<file path="src/rtl/sm_access_monitor.sv">
`default_nettype none
// ============================================================================
// Module : sm_access_monitor
// Brief  : Multi-slot protected-module access monitor with violation reset.
// Rev    : 1.0
// ============================================================================
module sm_access_monitor #(
  parameter int NUM_SM    = 4,
  parameter int ADDR_W    = 16,
  parameter int RST_PULSE = 8,
  parameter int CNT_W     = 8,
  parameter int IDX_W     = (NUM_SM > 1) ? $clog2(NUM_SM) : 1
) (
  input  logic              mclk,
  input  logic              puc_rst_n,
  input  logic [ADDR_W-1:0] pc,
  input  logic [ADDR_W-1:0] prev_pc,
  input  logic              data_en,
  input  logic              data_wr,
  input  logic [ADDR_W-1:0] data_addr,
  input  logic              cfg_wr,
  input  logic [IDX_W-1:0]  cfg_idx,
  input  logic [2:0]        cfg_field,
  input  logic [ADDR_W-1:0] cfg_data,
  input  logic              cfg_lock,
  output logic              cfg_err,
  output logic              reset,
  output logic [2:0]        viol_cause,
  output logic [IDX_W-1:0]  viol_sm,
  output logic [CNT_W-1:0]  viol_cnt
);

  localparam int C_PCNT_W = (RST_PULSE > 1) ? $clog2(RST_PULSE) : 1;
  localparam logic [C_PCNT_W-1:0] C_PCNT_LOAD = C_PCNT_W'(RST_PULSE - 1);

  localparam logic [2:0] C_F_TEXT_START = 3'd0;
  localparam logic [2:0] C_F_TEXT_STOP  = 3'd1;
  localparam logic [2:0] C_F_DATA_START = 3'd2;
  localparam logic [2:0] C_F_DATA_STOP  = 3'd3;
  localparam logic [2:0] C_F_ENABLE     = 3'd4;

  typedef enum logic [0:0] {
    ST_MON   = 1'b0,
    ST_PULSE = 1'b1
  } state_t;

  logic [ADDR_W-1:0] r_text_start [NUM_SM];
  logic [ADDR_W-1:0] r_text_stop  [NUM_SM];
  logic [ADDR_W-1:0] r_data_start [NUM_SM];
  logic [ADDR_W-1:0] r_data_stop  [NUM_SM];
  logic [NUM_SM-1:0] r_en;
  logic              r_lock;
  logic              r_cfg_err;

  state_t             r_state;
  logic [C_PCNT_W-1:0] r_pcnt;
  logic               r_reset;
  logic [2:0]         r_viol_cause;
  logic [IDX_W-1:0]   r_viol_sm;
  logic [CNT_W-1:0]   r_viol_cnt;

  logic [NUM_SM-1:0] w_entry;
  logic [NUM_SM-1:0] w_data;
  logic [NUM_SM-1:0] w_textw;
  logic [NUM_SM-1:0] w_hit;
  logic [2:0]        w_cause;
  logic              w_viol;
  logic [IDX_W-1:0]  w_viol_sm;
  logic              w_idx_ok;
  logic              w_tgt_en;
  logic              w_cfg_ok;
  logic              w_cfg_acc;

  // Per-slot range decode; a range with start >= stop can never match.
  generate
    for (genvar gi = 0; gi < NUM_SM; gi++) begin : g_slot
      logic w_pc_in_text;
      logic w_prev_in_text;
      logic w_daddr_in_text;
      logic w_daddr_in_data;

      assign w_pc_in_text    = (pc >= r_text_start[gi]) && (pc < r_text_stop[gi]);
      assign w_prev_in_text  = (prev_pc >= r_text_start[gi]) && (prev_pc < r_text_stop[gi]);
      assign w_daddr_in_text = (data_addr >= r_text_start[gi]) && (data_addr < r_text_stop[gi]);
      assign w_daddr_in_data = (data_addr >= r_data_start[gi]) && (data_addr < r_data_stop[gi]);

      assign w_entry[gi] = r_en[gi] && w_pc_in_text && !w_prev_in_text && (pc != r_text_start[gi]);
      assign w_data[gi]  = r_en[gi] && data_en && w_daddr_in_data && !w_pc_in_text;
      assign w_textw[gi] = r_en[gi] && data_en && data_wr && w_daddr_in_text;
    end
  endgenerate

  assign w_hit   = w_entry | w_data | w_textw;
  assign w_cause = {|w_textw, |w_data, |w_entry};
  assign w_viol  = |w_hit;

  always_comb begin
    w_viol_sm = '0;
    for (int i = NUM_SM - 1; i >= 0; i--) begin
      if (w_hit[i]) w_viol_sm = IDX_W'(i);
    end
  end

  // Slot lookup by comparison so an out-of-range cfg_idx never indexes the arrays.
  always_comb begin
    w_idx_ok = 1'b0;
    w_tgt_en = 1'b0;
    for (int i = 0; i < NUM_SM; i++) begin
      if (cfg_idx == IDX_W'(i)) begin
        w_idx_ok = 1'b1;
        w_tgt_en = r_en[i];
      end
    end
  end

  assign w_cfg_ok  = !r_lock && w_idx_ok && (cfg_field <= C_F_ENABLE) &&
                     (!w_tgt_en || (cfg_field == C_F_ENABLE));
  assign w_cfg_acc = cfg_wr && w_cfg_ok;

  always_ff @(posedge mclk or negedge puc_rst_n) begin
    if (!puc_rst_n) begin
      for (int i = 0; i < NUM_SM; i++) begin
        r_text_start[i] <= '0;
        r_text_stop[i]  <= '0;
        r_data_start[i] <= '0;
        r_data_stop[i]  <= '0;
      end
      r_en      <= '0;
      r_lock    <= 1'b0;
      r_cfg_err <= 1'b0;
    end else begin
      r_lock    <= r_lock | cfg_lock;
      r_cfg_err <= cfg_wr && !w_cfg_ok;
      if (w_cfg_acc) begin
        for (int i = 0; i < NUM_SM; i++) begin
          if (cfg_idx == IDX_W'(i)) begin
            case (cfg_field)
              C_F_TEXT_START: r_text_start[i] <= cfg_data;
              C_F_TEXT_STOP:  r_text_stop[i]  <= cfg_data;
              C_F_DATA_START: r_data_start[i] <= cfg_data;
              C_F_DATA_STOP:  r_data_stop[i]  <= cfg_data;
              C_F_ENABLE:     r_en[i]         <= cfg_data[0];
              default:        ;
            endcase
          end
        end
      end
    end
  end

  // Violations seen while the pulse is running are deliberately dropped.
  always_ff @(posedge mclk or negedge puc_rst_n) begin
    if (!puc_rst_n) begin
      r_state      <= ST_MON;
      r_pcnt       <= '0;
      r_reset      <= 1'b0;
      r_viol_cause <= '0;
      r_viol_sm    <= '0;
      r_viol_cnt   <= '0;
    end else begin
      case (r_state)
        ST_MON: begin
          if (w_viol) begin
            r_viol_cause <= w_cause;
            r_viol_sm    <= w_viol_sm;
            if (r_viol_cnt != {CNT_W{1'b1}}) r_viol_cnt <= r_viol_cnt + 1'b1;
            r_pcnt       <= C_PCNT_LOAD;
            r_reset      <= 1'b1;
            r_state      <= ST_PULSE;
          end
        end
        ST_PULSE: begin
          if (r_pcnt == '0) begin
            r_reset <= 1'b0;
            r_state <= ST_MON;
          end else begin
            r_pcnt <= r_pcnt - 1'b1;
          end
        end
        default: r_state <= ST_MON;
      endcase
    end
  end

  assign cfg_err    = r_cfg_err;
  assign reset      = r_reset;
  assign viol_cause = r_viol_cause;
  assign viol_sm    = r_viol_sm;
  assign viol_cnt   = r_viol_cnt;

endmodule
`default_nettype wire

</file>
<file path="config.mk">
export PLATFORM = ihp-sg13g2
export DESIGN_NAME = sm_access_monitor
export DESIGN_NICKNAME = d
export VERILOG_FILES = /design/src/rtl/sm_access_monitor.sv
export SDC_FILE = /design/constraint.sdc
export NUM_CORES = 1
export LEC_CHECK = 0
export BUFFER_PORTS_ARGS = -buffer_cell sg13g2_buf_2
export CAP_MARGIN = 10
export CORE_MARGIN = 35
export CORE_UTILIZATION = 55
export CTS_CLUSTER_DIAMETER = 30
export CTS_CLUSTER_SIZE = 5
export DETAILED_ROUTE_END_ITERATION = 7
export GPL_ROUTABILITY_DRIVEN = 0
export HOLD_SLACK_MARGIN = 0.08
export PLACE_DENSITY = 0.77
export SYNTH_ARGS = -nofsm -noshare
export SYNTH_HDL_FRONTEND = slang
export SYNTH_SLANG_ARGS = --single-unit
export TNS_END_PERCENT = 100
</file>
<file path="constraint.sdc">
create_clock -name mclk -period 3.75 [get_ports mclk]
set_clock_uncertainty 0.1 [all_clocks]
set_input_delay 0.75 -clock mclk [delete_from_list [all_inputs] [get_ports mclk]]
set_output_delay 0.75 -clock mclk [all_outputs]
set_load 0.05 [all_outputs]
</file>
==> qor.csv, run 1 <==
metric,value,unit
cts_tree,built,
fin_crit,3.32,ns
drt_iter0_drc,1843,
crit_path_frequent_cell,nand4_1,
diodes,0,
crit_path_start_kind,input port,
dp_cells,2669,
dr.pass1.iters,5,
power.density,242,nW/um^2
p_total,10400,uW
port-buffer-count,89,
routedWlPerCell,35.2,um
hold_viol,0,
ir_drop,3.67,mV
critPathTopFamily,simple AND/OR/NAND/NOR gates,
insertion_delay,0.41,ns
leakage,1.92,uW
crit_fanout,8,
ant_nets,0,
status,"finished, violations left",
drive_above_1_share,0.0886,
io_pins,90,
drv_cap,0,
required,3.92,ns
rows,69,
worst_path_max_delay_cell,nor4_2,
min_path_type,reg -> reg,
routed_wl,99.4,mm
ys_warn_count,1,
initial_utilization,0.557,
antenna_found_initial,0,
synth-seq-cells,280,
die_x,334,um
cts.sinks,280,
path_cells,buf_2 -> buf_1 -> nand2b_1 -> nand4_1 -> nor4_2 -> nand4_1 -> nand4_1 -> nand2_1 -> nand3_1 -> nand4_1 -> nor4_2 -> buf_1 -> nor2b_1 -> o21ai_1,
route.detailed.drc,0,
syn_inst,2646,
clkTransAtPathRegs,0.02,ns
whs,0.199,ns
netlist_area,38300,sq um
htree_levels,4,
clock.fmax,301,MHz
grt_start_max_net_pins,17,
arrival,3.49,ns
via_per_inst,7.38,
place_hpwl,77.8,mm
finalNonFillerCells,2822,
syn_avg_cell_area,14.5,sq um
rsz0062_at_grt,false,
track_usage,0.112,
tap_cells,0,
syn_nets,2721,
ys_types,35,
path_class,in -> reg,
root_buffer,buf_8,
seq_area_frac_synth,0.358,
final_util,0.627,
synthToLayoutAreaGrowth,12.7,%
finalSetupTns,0,ns
final_max_slew_viol_count,0,
end_kind,register,
finalSetupViolCount,0,
drv_fanout,1,
grt_pass1_vias,19500,
critical_path.max_stage_delay,0.48,ns
cts_setup_buffers,0,
dieArea,111000,sq um
grt_pass1_wl,148,mm
fp.dieH,334,um
tightest_slew,0.501,ns
finalCritPeriodShare,0.886,
overflow,0,
relSlewSlack,0.800,
vias,20800,
cts.repair.resized,0,
clockBufferDepth,3,
cts_hold_buffers,0,
cts_buffers,96,
crit_buf_inv,3,
violations,max-fanout violations,
final_nets,2842,
core,68700,sq um
-- synth_stat cells (all sizes together) --
cell | number | area share
and3 | 7 | 0.0023
or3 | 6 | 0.0020
mux2 | 267 | 0.13
a221oi | 100 | 0.038
xor2 | 75 | 0.028
nor2 | 143 | 0.027
o21ai | 244 | 0.058
nor4 | 39 | 0.012
nor3 | 54 | 0.013
mux4 | 1 | 0.0010
a21o | 29 | 0.0096
dfrbpq | 280 | 0.36
a21oi | 102 | 0.024
a22oi | 101 | 0.029
buf | 331 | 0.076
or2 | 19 | 0.0045
inv | 157 | 0.023
nor2b | 114 | 0.027
and4 | 6 | 0.0023
and2 | 12 | 0.0028
nand2 | 196 | 0.037
xnor2 | 51 | 0.019
nand4 | 51 | 0.015
nand3b | 13 | 0.0043
nand3 | 58 | 0.014
nand2b | 182 | 0.043
or4 | 8 | 0.0030
-- sequential cells by signal, summed over array words and instances (netlist names), 2 cells and up --
| signal | flops |
|---|---|
| viol_sm | 2 |
| r_en | 4 |
| r_data_stop | 64 |
| viol_cnt | 8 |
| r_pcnt | 3 |
| viol_cause | 3 |
| r_text_stop | 64 |
| r_data_start | 64 |
| r_text_start | 64 |
-- cells by family (layout without fill, tap and decap cells) --
group           after synthesis  in the layout  share of synthesized area
simple gates                908            908                      0.209
buf+inv                     488            664                     0.0989
mux                         268            268                      0.128
xor+xnor                    126            126                     0.0478
compound gates              576            576                      0.158
flops                       280            280                      0.358
-- cells in the final DEF (no fill, tap or decap), drive strengths merged --
master / instances
a21o: 29
a21oi: 102
a221oi: 100
a22oi: 101
and2: 12
and3: 7
and4: 6
buf: 467
dfrbpq: 280
inv: 197
mux2: 267
mux4: 1
nand2: 196
nand2b: 182
nand3: 58
nand3b: 13
nand4: 51
nor2: 143
nor2b: 114
nor3: 54
nor4: 39
o21ai: 244
or2: 19
or3: 6
or4: 8
xnor2: 51
xor2: 75
-- final cells by class --
| class | count | area [sq um] |
|---|---|---|
| clock buffers | 113 | 4760 |
| clock inverters | 40 | 258 |
| fillers | 3387 | 25600 |
| inverters | 157 | 871 |
| multi-input cells | 1878 | 20800 |
| flip-flops and latches | 280 | 13700 |
| repair buffers | 354 | 2760 |
-- worst paths after layout --
| kind | cells past startpoint | start | slack (ns) | end |
|---|---|---|---|---|
| worst max-delay path | 14 | pc[15] | 0.43 | r_pcnt[1]$_DFFE_PN0P_ |
| worst max register to register | 13 | r_text_start[11]$_DFFE_PN0P_ | 0.61 | r_pcnt[1]$_DFFE_PN0P_ |
| worst min-delay path | 1 | viol_cnt[1]$_DFFE_PN0P_ | 0.20 | viol_cnt[1]$_DFFE_PN0P_ |
| max in group asynchronous | 5 | puc_rst_n | 2.03 | r_data_stop[20]$_DFFE_PN0P_ |
| min in group asynchronous | 2 | puc_rst_n | 0.72 | r_text_start[24]$_DFFE_PN0P_ |
| worst min register to register | 1 | viol_cnt[1]$_DFFE_PN0P_ | 0.20 | viol_cnt[1]$_DFFE_PN0P_ |
-- metal layers --
metal	track usage	wire (um)	vias up
Metal4	0.0155	10600	67
Metal5	0.00104	694	-
Metal2	0.274	46600	9720
Metal1	-	-	9603
Metal3	0.169	41500	1436
-- metrics by stage --
step	area [sq um]	worst slack, ns
after global placement	38100	0.260
after detailed placement	38100	0.0788
final	43100	0.429
after global routing	43100	0.331
after CTS	43100	0.497
after floorplan	38300	1.11
-- power by group --
group	total [uW]	switching (uW)	internal, uW
sequential	4200	59.1	4140
combinational	709	477	232
clock	5510	1430	4070
No activity file was read; power rests on OpenSTA's default activity.
==> run 2, diff against run 1 <==
- CTS_BUF_LIST: default -> sg13g2_buf_16
==> run 2 against run 1 <==
  * Routed wire length fell by 0.15%
  * Cell count did not move
  * The run still ends with max-fanout violations unresolved
  * Non-clock buffer count did not move
  * Highest routed layer unchanged
  * Final area fell by 0.42%
  * Largest cell class unchanged
==> qor.csv, run 2 (synthesis results as in run 1) <==
metric,value,unit,change
status,"finished, violations left",,unchanged
violations,max-fanout violations,,unchanged
grt_pass1_wl,148,mm,about the same
power_frac_seq,0.413,,was 0.403
metal3WireLength,41.9,mm,was 41.5 mm
cts_setup_buffers,0,,unchanged
grt_pass1_vias,19500,,about the same
grt_start_max_net_pins,17,,unchanged
comb_power_share,0.070,,was 0.068
io_pins,90,,unchanged
drt-metal2-wl,46.3,mm,was 46.6 mm
finalSetupTns,0,ns,unchanged
crit_path_start_kind,input port,,unchanged
clock.fmax,293,MHz,was 301 MHz
path_class,in -> reg,,unchanged
fp.dieH,334,um,unchanged
core,68700,sq um,unchanged
relSlewSlack,0.804,,was 0.800
leakage,1.92,uW,about the same
mostFrequentLayoutCells,"dfrbpq_1 (280), mux2_1 (267), buf_1 (254)",,unchanged
clock_power_share,0.518,,was 0.529
drv_cap,0,,unchanged
ir_drop,3.69,mV,was 3.67 mV
tightest_slew,0.491,ns,was 0.501 ns
tap_cells,0,,unchanged
rows,69,,unchanged
internal-power,8200,uW,was 8450 uW
via_per_inst,7.35,,was 7.38
arrival,3.51,ns,was 3.49 ns
cts_hold_buffers,0,,unchanged
hold_viol,0,,unchanged
drive_above_1_share,0.0886,,unchanged
route.detailed.drc,0,,unchanged
cts.sinks,280,,unchanged
final_max_slew_viol_count,0,,unchanged
dieArea,111000,sq um,unchanged
register_area,13700,sq um,unchanged
insertion_delay,0.33,ns,was 0.41 ns
p_total,10200,uW,was 10400 uW
whs,0.196,ns,was 0.199 ns
drv_fanout,1,,unchanged
cts_buffers,96,,unchanged
root_buffer,buf_16,,was buf_8
fillCellCount,3395,,was 3387
place_hpwl,77.8,mm,unchanged
min_path_type,reg -> reg,,unchanged
antenna_found_initial,0,,unchanged
rsz0062_at_grt,false,,unchanged
initial_utilization,0.557,,unchanged
fin_crit,3.42,ns,was 3.32 ns
ant_nets,0,,unchanged
dr.pass1.iters,5,,unchanged
final_common_cell,dfrbpq_1,,unchanged
cts.repair.resized,0,,unchanged
crit_fanout,8,,unchanged
diodes,0,,unchanged
final_nets,2842,,unchanged
clockBufferDepth,3,,unchanged
route.metal4.wl,10.7,mm,was 10.6 mm
port-buffer-count,89,,unchanged
htree_levels,4,,unchanged
die_x,334,um,unchanged
vias,20700,,was 20800
switchingPower,1980,uW,was 1970 uW
overflow,0,,unchanged
finalSetupViolCount,0,,unchanged
clkTransAtPathRegs,0.02,ns,about the same
highest_layer,Metal5,,unchanged
swShare,0.195,,was 0.189
cts_tree,built,,unchanged
required,3.84,ns,was 3.92 ns
track_usage,0.112,,about the same
multi_input_area,20800,sq um,unchanged
drt_iter0_drc,1907,,was 1843
synthToLayoutAreaGrowth,12.2,%,was 12.7%
routed_wl,99.3,mm,was 99.4 mm
finalCritPeriodShare,0.911,,was 0.886
end_kind,register,,unchanged
routedWlPerCell,35.2,um,about the same
power.density,237,nW/um^2,was 242 nW/um^2
[run 2: layout make-up]
class                           instances  share of cell area
Multi-Input combinational cell       1878               0.484
Sequential cell                       280               0.319
Clock buffer                           97               0.102
Timing Repair Buffer                  354              0.0642
Inverter                              157              0.0203
Clock inverter                         56              0.0101
[run 2: worst max-delay path: stages]
cell and delay, ns:
buf_2 0.08, buf_1 0.18, nand2b_1 0.13, nand4_1 0.14
nor4_2 0.30, nand4_1 0.36, nand4_1 0.17, nand2_1 0.18
nand3_1 0.12, nand4_1 0.20, nor4_2 0.47, buf_1 0.23
nor2b_1 0.13, o21ai_1 0.06
[run 2: final timing paths]
check	start	to	slack (ns)	cells past startpoint
worst max-delay path	pc[15]	r_pcnt[1]$_DFFE_PN0P_	0.33	14
worst min-delay path	viol_cnt[2]$_DFFE_PN0P_	viol_cnt[2]$_DFFE_PN0P_	0.20	1
worst max register to register	r_text_start[11]$_DFFE_PN0P_	r_pcnt[1]$_DFFE_PN0P_	0.59	13
worst min register to register	viol_cnt[2]$_DFFE_PN0P_	viol_cnt[2]$_DFFE_PN0P_	0.20	1
max in group asynchronous	puc_rst_n	r_data_start[36]$_DFFE_PN0P_	1.93	5
min in group asynchronous	puc_rst_n	r_text_start[11]$_DFFE_PN0P_	0.81	2
[run 2: stage by stage]
step	cells	util	setup WS [ns]	cell area (sq um)
after global placement	2669	0.555	0.260	38100
after floorplan	2646	-	1.11	38300
final	2822	0.625	0.334	42900
after global routing	2822	0.625	0.200	42900
after detailed placement	2669	0.555	0.0788	38100
after CTS	2822	0.625	0.411	42900
[run 2: power groups by stage]
stage / clock, uW / combinational [uW] / sequential, uW
after detailed placement: 0 / 686 / 4230
after CTS: 5270 / 696 / 4200
after global placement: 0 / 668 / 4220
after floorplan: 0 / 447 / 4240
final: 5270 / 710 / 4200
after global routing: 5420 / 764 / 4210
[run 2: routing by layer]
layer,vias to the layer above,global-route usage
Metal1,9611,-
Metal2,9685,0.271
Metal3,1399,0.171
Metal4,47,0.0159
Metal5,-,0.000365
==> run 3, diff against run 2 <==
- ABC_AREA: default -> 1
- CORE_UTILIZATION: 55 -> 45
- PLACE_DENSITY: 0.77 -> 0.65
==> run 3 against run 2 <==
  * The flow still finishes with violations (max-fanout violations)
  * Sequential power hardly changed
  * Highest routed layer unchanged
  * Cell count is 16% higher
  * First-iteration DRC count is 13% lower
  * Clock power is 13% higher
  * Fmax is 8.7% higher
  * Count of clock-buffer cells in the layout is 16 higher
  * Worst setup slack better by 0.27 ns
==> qor.csv, run 3 <==
metric,value,unit,change
status,"finished, violations left",,unchanged
violations,max-fanout violations,,unchanged
dieArea,131000,sq um,was 111000 sq um
synthToLayoutAreaGrowth,11.7,%,was 12.2%
metal3WireLength,43.7,mm,was 41.9 mm
syn_inst,3052,,was 2646
via_per_inst,6.44,,was 7.35
dr.pass1.iters,7,,was 5
tightest_slew,0.643,ns,was 0.491 ns
crit_fanout,8,,unchanged
cts.sinks,280,,unchanged
ys_warn_count,1,,unchanged
r2r_slack,1.13,ns,was 0.59 ns
track_usage,0.0914,,was 0.112
root_buffer,buf_16,,unchanged
hold_start,viol_cause[2]$_DFFE_PN0P_,,was viol_cnt[2]$_DFFE_PN0P_
critPathTopFamily,simple AND/OR/NAND/NOR gates,,unchanged
htree_levels,4,,unchanged
crit_buf_inv,4,,was 3
seq_area_frac_synth,0.359,,was 0.358
yosys-top-cells-count,"nand2_1 (799), o21ai_1 (363), dfrbpq_1 (280)",,"was dfrbpq_1 (280), mux2_1 (267), o21ai_1 (244)"
register_area,13700,sq um,unchanged
synth_top_cell_by_area,dfrbpq_1,,unchanged
initial_utilization,0.457,,was 0.557
path_cells,buf_2 -> buf_1 -> buf_1 -> nand2_1 -> o21ai_1 -> nor3_1 -> nand2_1 -> nor2_2 -> nand3_1 -> nand2_1 -> nor2_1 -> nor2_2 -> nand3_1 -> nor2_2 -> nor2_2 -> nand2_2 -> nor2_2 -> nand2_2 -> buf_1 -> nand3_1 -> nand2_2 -> nand2_1,,was buf_2 -> buf_1 -> nand2b_1 -> nand4_1 -> nor4_2 -> nand4_1 -> nand4_1 -> nand2_1 -> nand3_1 -> nand4_1 -> nor4_2 -> buf_1 -> nor2b_1 -> o21ai_1
final_util,0.511,,was 0.625
finalNonFillerCells,3273,,was 2822
io_pins,90,,unchanged
reg2reg_depth,18,,was 13
grt_start_max_net_pins,17,,unchanged
p_total,10800,uW,was 10200 uW
ys_types,37,,was 35
relSlewSlack,0.744,,was 0.804
min_path_type,reg -> reg,,unchanged
syn_avg_cell_area,12.5,sq um,was 14.5 sq um
antenna_found_initial,0,,unchanged
core,83600,sq um,was 68700 sq um
fin_crit,3.14,ns,was 3.42 ns
required,3.87,ns,was 3.84 ns
ant_nets,0,,unchanged
ys.flop_type,dfrbpq_1,,unchanged
yosysMostFrequentCell,nand2_1,,was dfrbpq_1
fillCellCount,4980,,was 3395
cts_setup_buffers,0,,unchanged
cts_tree,built,,unchanged
path_class,in -> reg,,unchanged
crit_path_end,viol_cnt[5]$_DFFE_PN0P_,,was r_pcnt[1]$_DFFE_PN0P_
drv_fanout,1,,unchanged
insertion_delay,0.33,ns,about the same
grt_pass1_wl,143,mm,was 148 mm
port-buffer-count,89,,unchanged
final_max_slew_viol_count,0,,unchanged
route.detailed.drc,0,,unchanged
power.density,252,nW/um^2,was 237 nW/um^2
die_x,361,um,was 334 um
final_common_cell,nand2_1,,was dfrbpq_1
arrival,3.26,ns,was 3.51 ns
yosys.area.top_type_share,0.359,,was 0.358
crit_start,pc[9],,was pc[15]
finalSetupTns,0,ns,unchanged
critical_path.max_stage_delay,0.40,ns,was 0.47 ns
clkTransAtPathRegs,0.02,ns,about the same
rr_endpoint,viol_cnt[5]$_DFFE_PN0P_,,was r_pcnt[1]$_DFFE_PN0P_
dp_cells,3106,,was 2669
drt-metal2-wl,44.2,mm,was 46.3 mm
place_hpwl,75.1,mm,was 77.8 mm
drv_cap,0,,unchanged
whs_path_depth,2,,was 1
multi_input_area,18600,sq um,was 20800 sq um
crit_path_frequent_cell,nor2_2,,was nand4_1
cts_hold_buffers,0,,unchanged
synth-seq-cells,280,,unchanged
diodes,0,,unchanged
crit_path_start_kind,input port,,unchanged
crit_cells,22,,was 14
mostFrequentLayoutCells,"nand2_1 (799), o21ai_1 (363), inv_1 (301)",,"was dfrbpq_1 (280), mux2_1 (267), buf_1 (254)"
fp.dieH,361,um,was 334 um
cts.repair.resized,0,,unchanged
worst_path_max_delay_cell,nand3_1,,was nor4_2
r2r-start,r_text_start[27]$_DFFE_PN0P_,,was r_text_start[11]$_DFFE_PN0P_
dpl_cell_area,37200,sq um,was 38100 sq um
vias,21100,,was 20700
routedWlPerCell,28.9,um,was 35.2 um
clock.fmax,318,MHz,was 293 MHz
leakage,2.80,uW,was 1.92 uW
ir_drop,24.3,mV,was 3.69 mV
final_nets,3284,,was 2842
netlist_area,38200,sq um,was 38300 sq um
overflow,0,,unchanged
syn_nets,3127,,was 2721
route.metal4.wl,6.41,mm,was 10.7 mm
cts_buffers,101,,was 96
drt_iter0_drc,1654,,was 1907
rsz0062_at_grt,false,,unchanged
drive_above_1_share,0.120,,was 0.0886
clockBufferDepth,3,,unchanged
tap_cells,0,,unchanged
routed_wl,94.6,mm,was 99.3 mm
fin_area,42700,sq um,was 42900 sq um
highest_layer,Metal5,,unchanged
finalCritPeriodShare,0.838,,was 0.911
finalSetupViolCount,0,,unchanged
grt_pass1_vias,20300,,was 19500
end_kind,register,,unchanged
rows,76,,was 69
hold_viol,0,,unchanged
synth_area_leaders,"dfrbpq_1 (36%), nand2_1 (15%), o21ai_1 (8.6%)",,"was dfrbpq_1 (36%), mux2_1 (13%), o21ai_1 (5.8%)"
## run 3: worst min-delay path, stage by stage, from the launching register on
cell and delay (ns):
dfrbpq_1 0.17, nand2_1 0.04, o21ai_1 0.04
## run 3: per-layer routing
metal,vias to the layer above,global-route usage
Metal1,10500,-
Metal2,9627,0.209
Metal3,914,0.155
Metal4,34,0.00680
Metal5,-,0
## run 3: layout make-up
class,count,area share
Inverter,343,0.0532
Sequential cell,280,0.321
Clock inverter,54,0.00872
Multi-Input combinational cell,2145,0.435
Clock buffer,113,0.120
Timing Repair Buffer,338,0.0617
## run 3: cells by family (layout without fill, tap and decap cells)
group | Yosys count | after routing | share of synthesized area
simple gates | 1423 | 1423 | 0.298
compound gates | 705 | 705 | 0.182
flops | 280 | 280 | 0.359
buf+inv | 627 | 848 | 0.155
xor+xnor | 17 | 17 | 0.00646
## run 3: worst min path at each step
| stage | slack (ns) | end |
|---|---|---|
| 2_1_floorplan | 0.17 | r_data_start[0]$_DFFE_PN0P_ |
| 3_3_place_gp | 0.18 | r_data_start[16]$_DFFE_PN0P_ |
| 4_1_cts | 0.19 | r_data_start[32]$_DFFE_PN0P_ |
| 5_1_grt | 0.20 | r_text_stop[15]$_DFFE_PN0P_ |
| 6_report | 0.19 | viol_cause[2]$_DFFE_PN0P_ |
| 3_5_place_dp | 0.18 | r_data_start[32]$_DFFE_PN0P_ |
## run 3: through the flow
step | setup WS, ns | hold slack, ns
5_1_grt | 0.516 | 0.198
3_3_place_gp | 0.316 | 0.175
3_5_place_dp | 0.266 | 0.181
4_1_cts | 0.664 | 0.188
6_report | 0.607 | 0.187
2_1_floorplan | 1.41 | 0.166
## run 3: power by group
| part | total, uW | switching (uW) | internal (uW) |
|---|---|---|---|
| registers | 4180 | 43.4 | 4140 |
| clock network | 5930 | 1510 | 4420 |
| logic | 653 | 454 | 199 |
| total | 10800 | 2010 | 8750 |
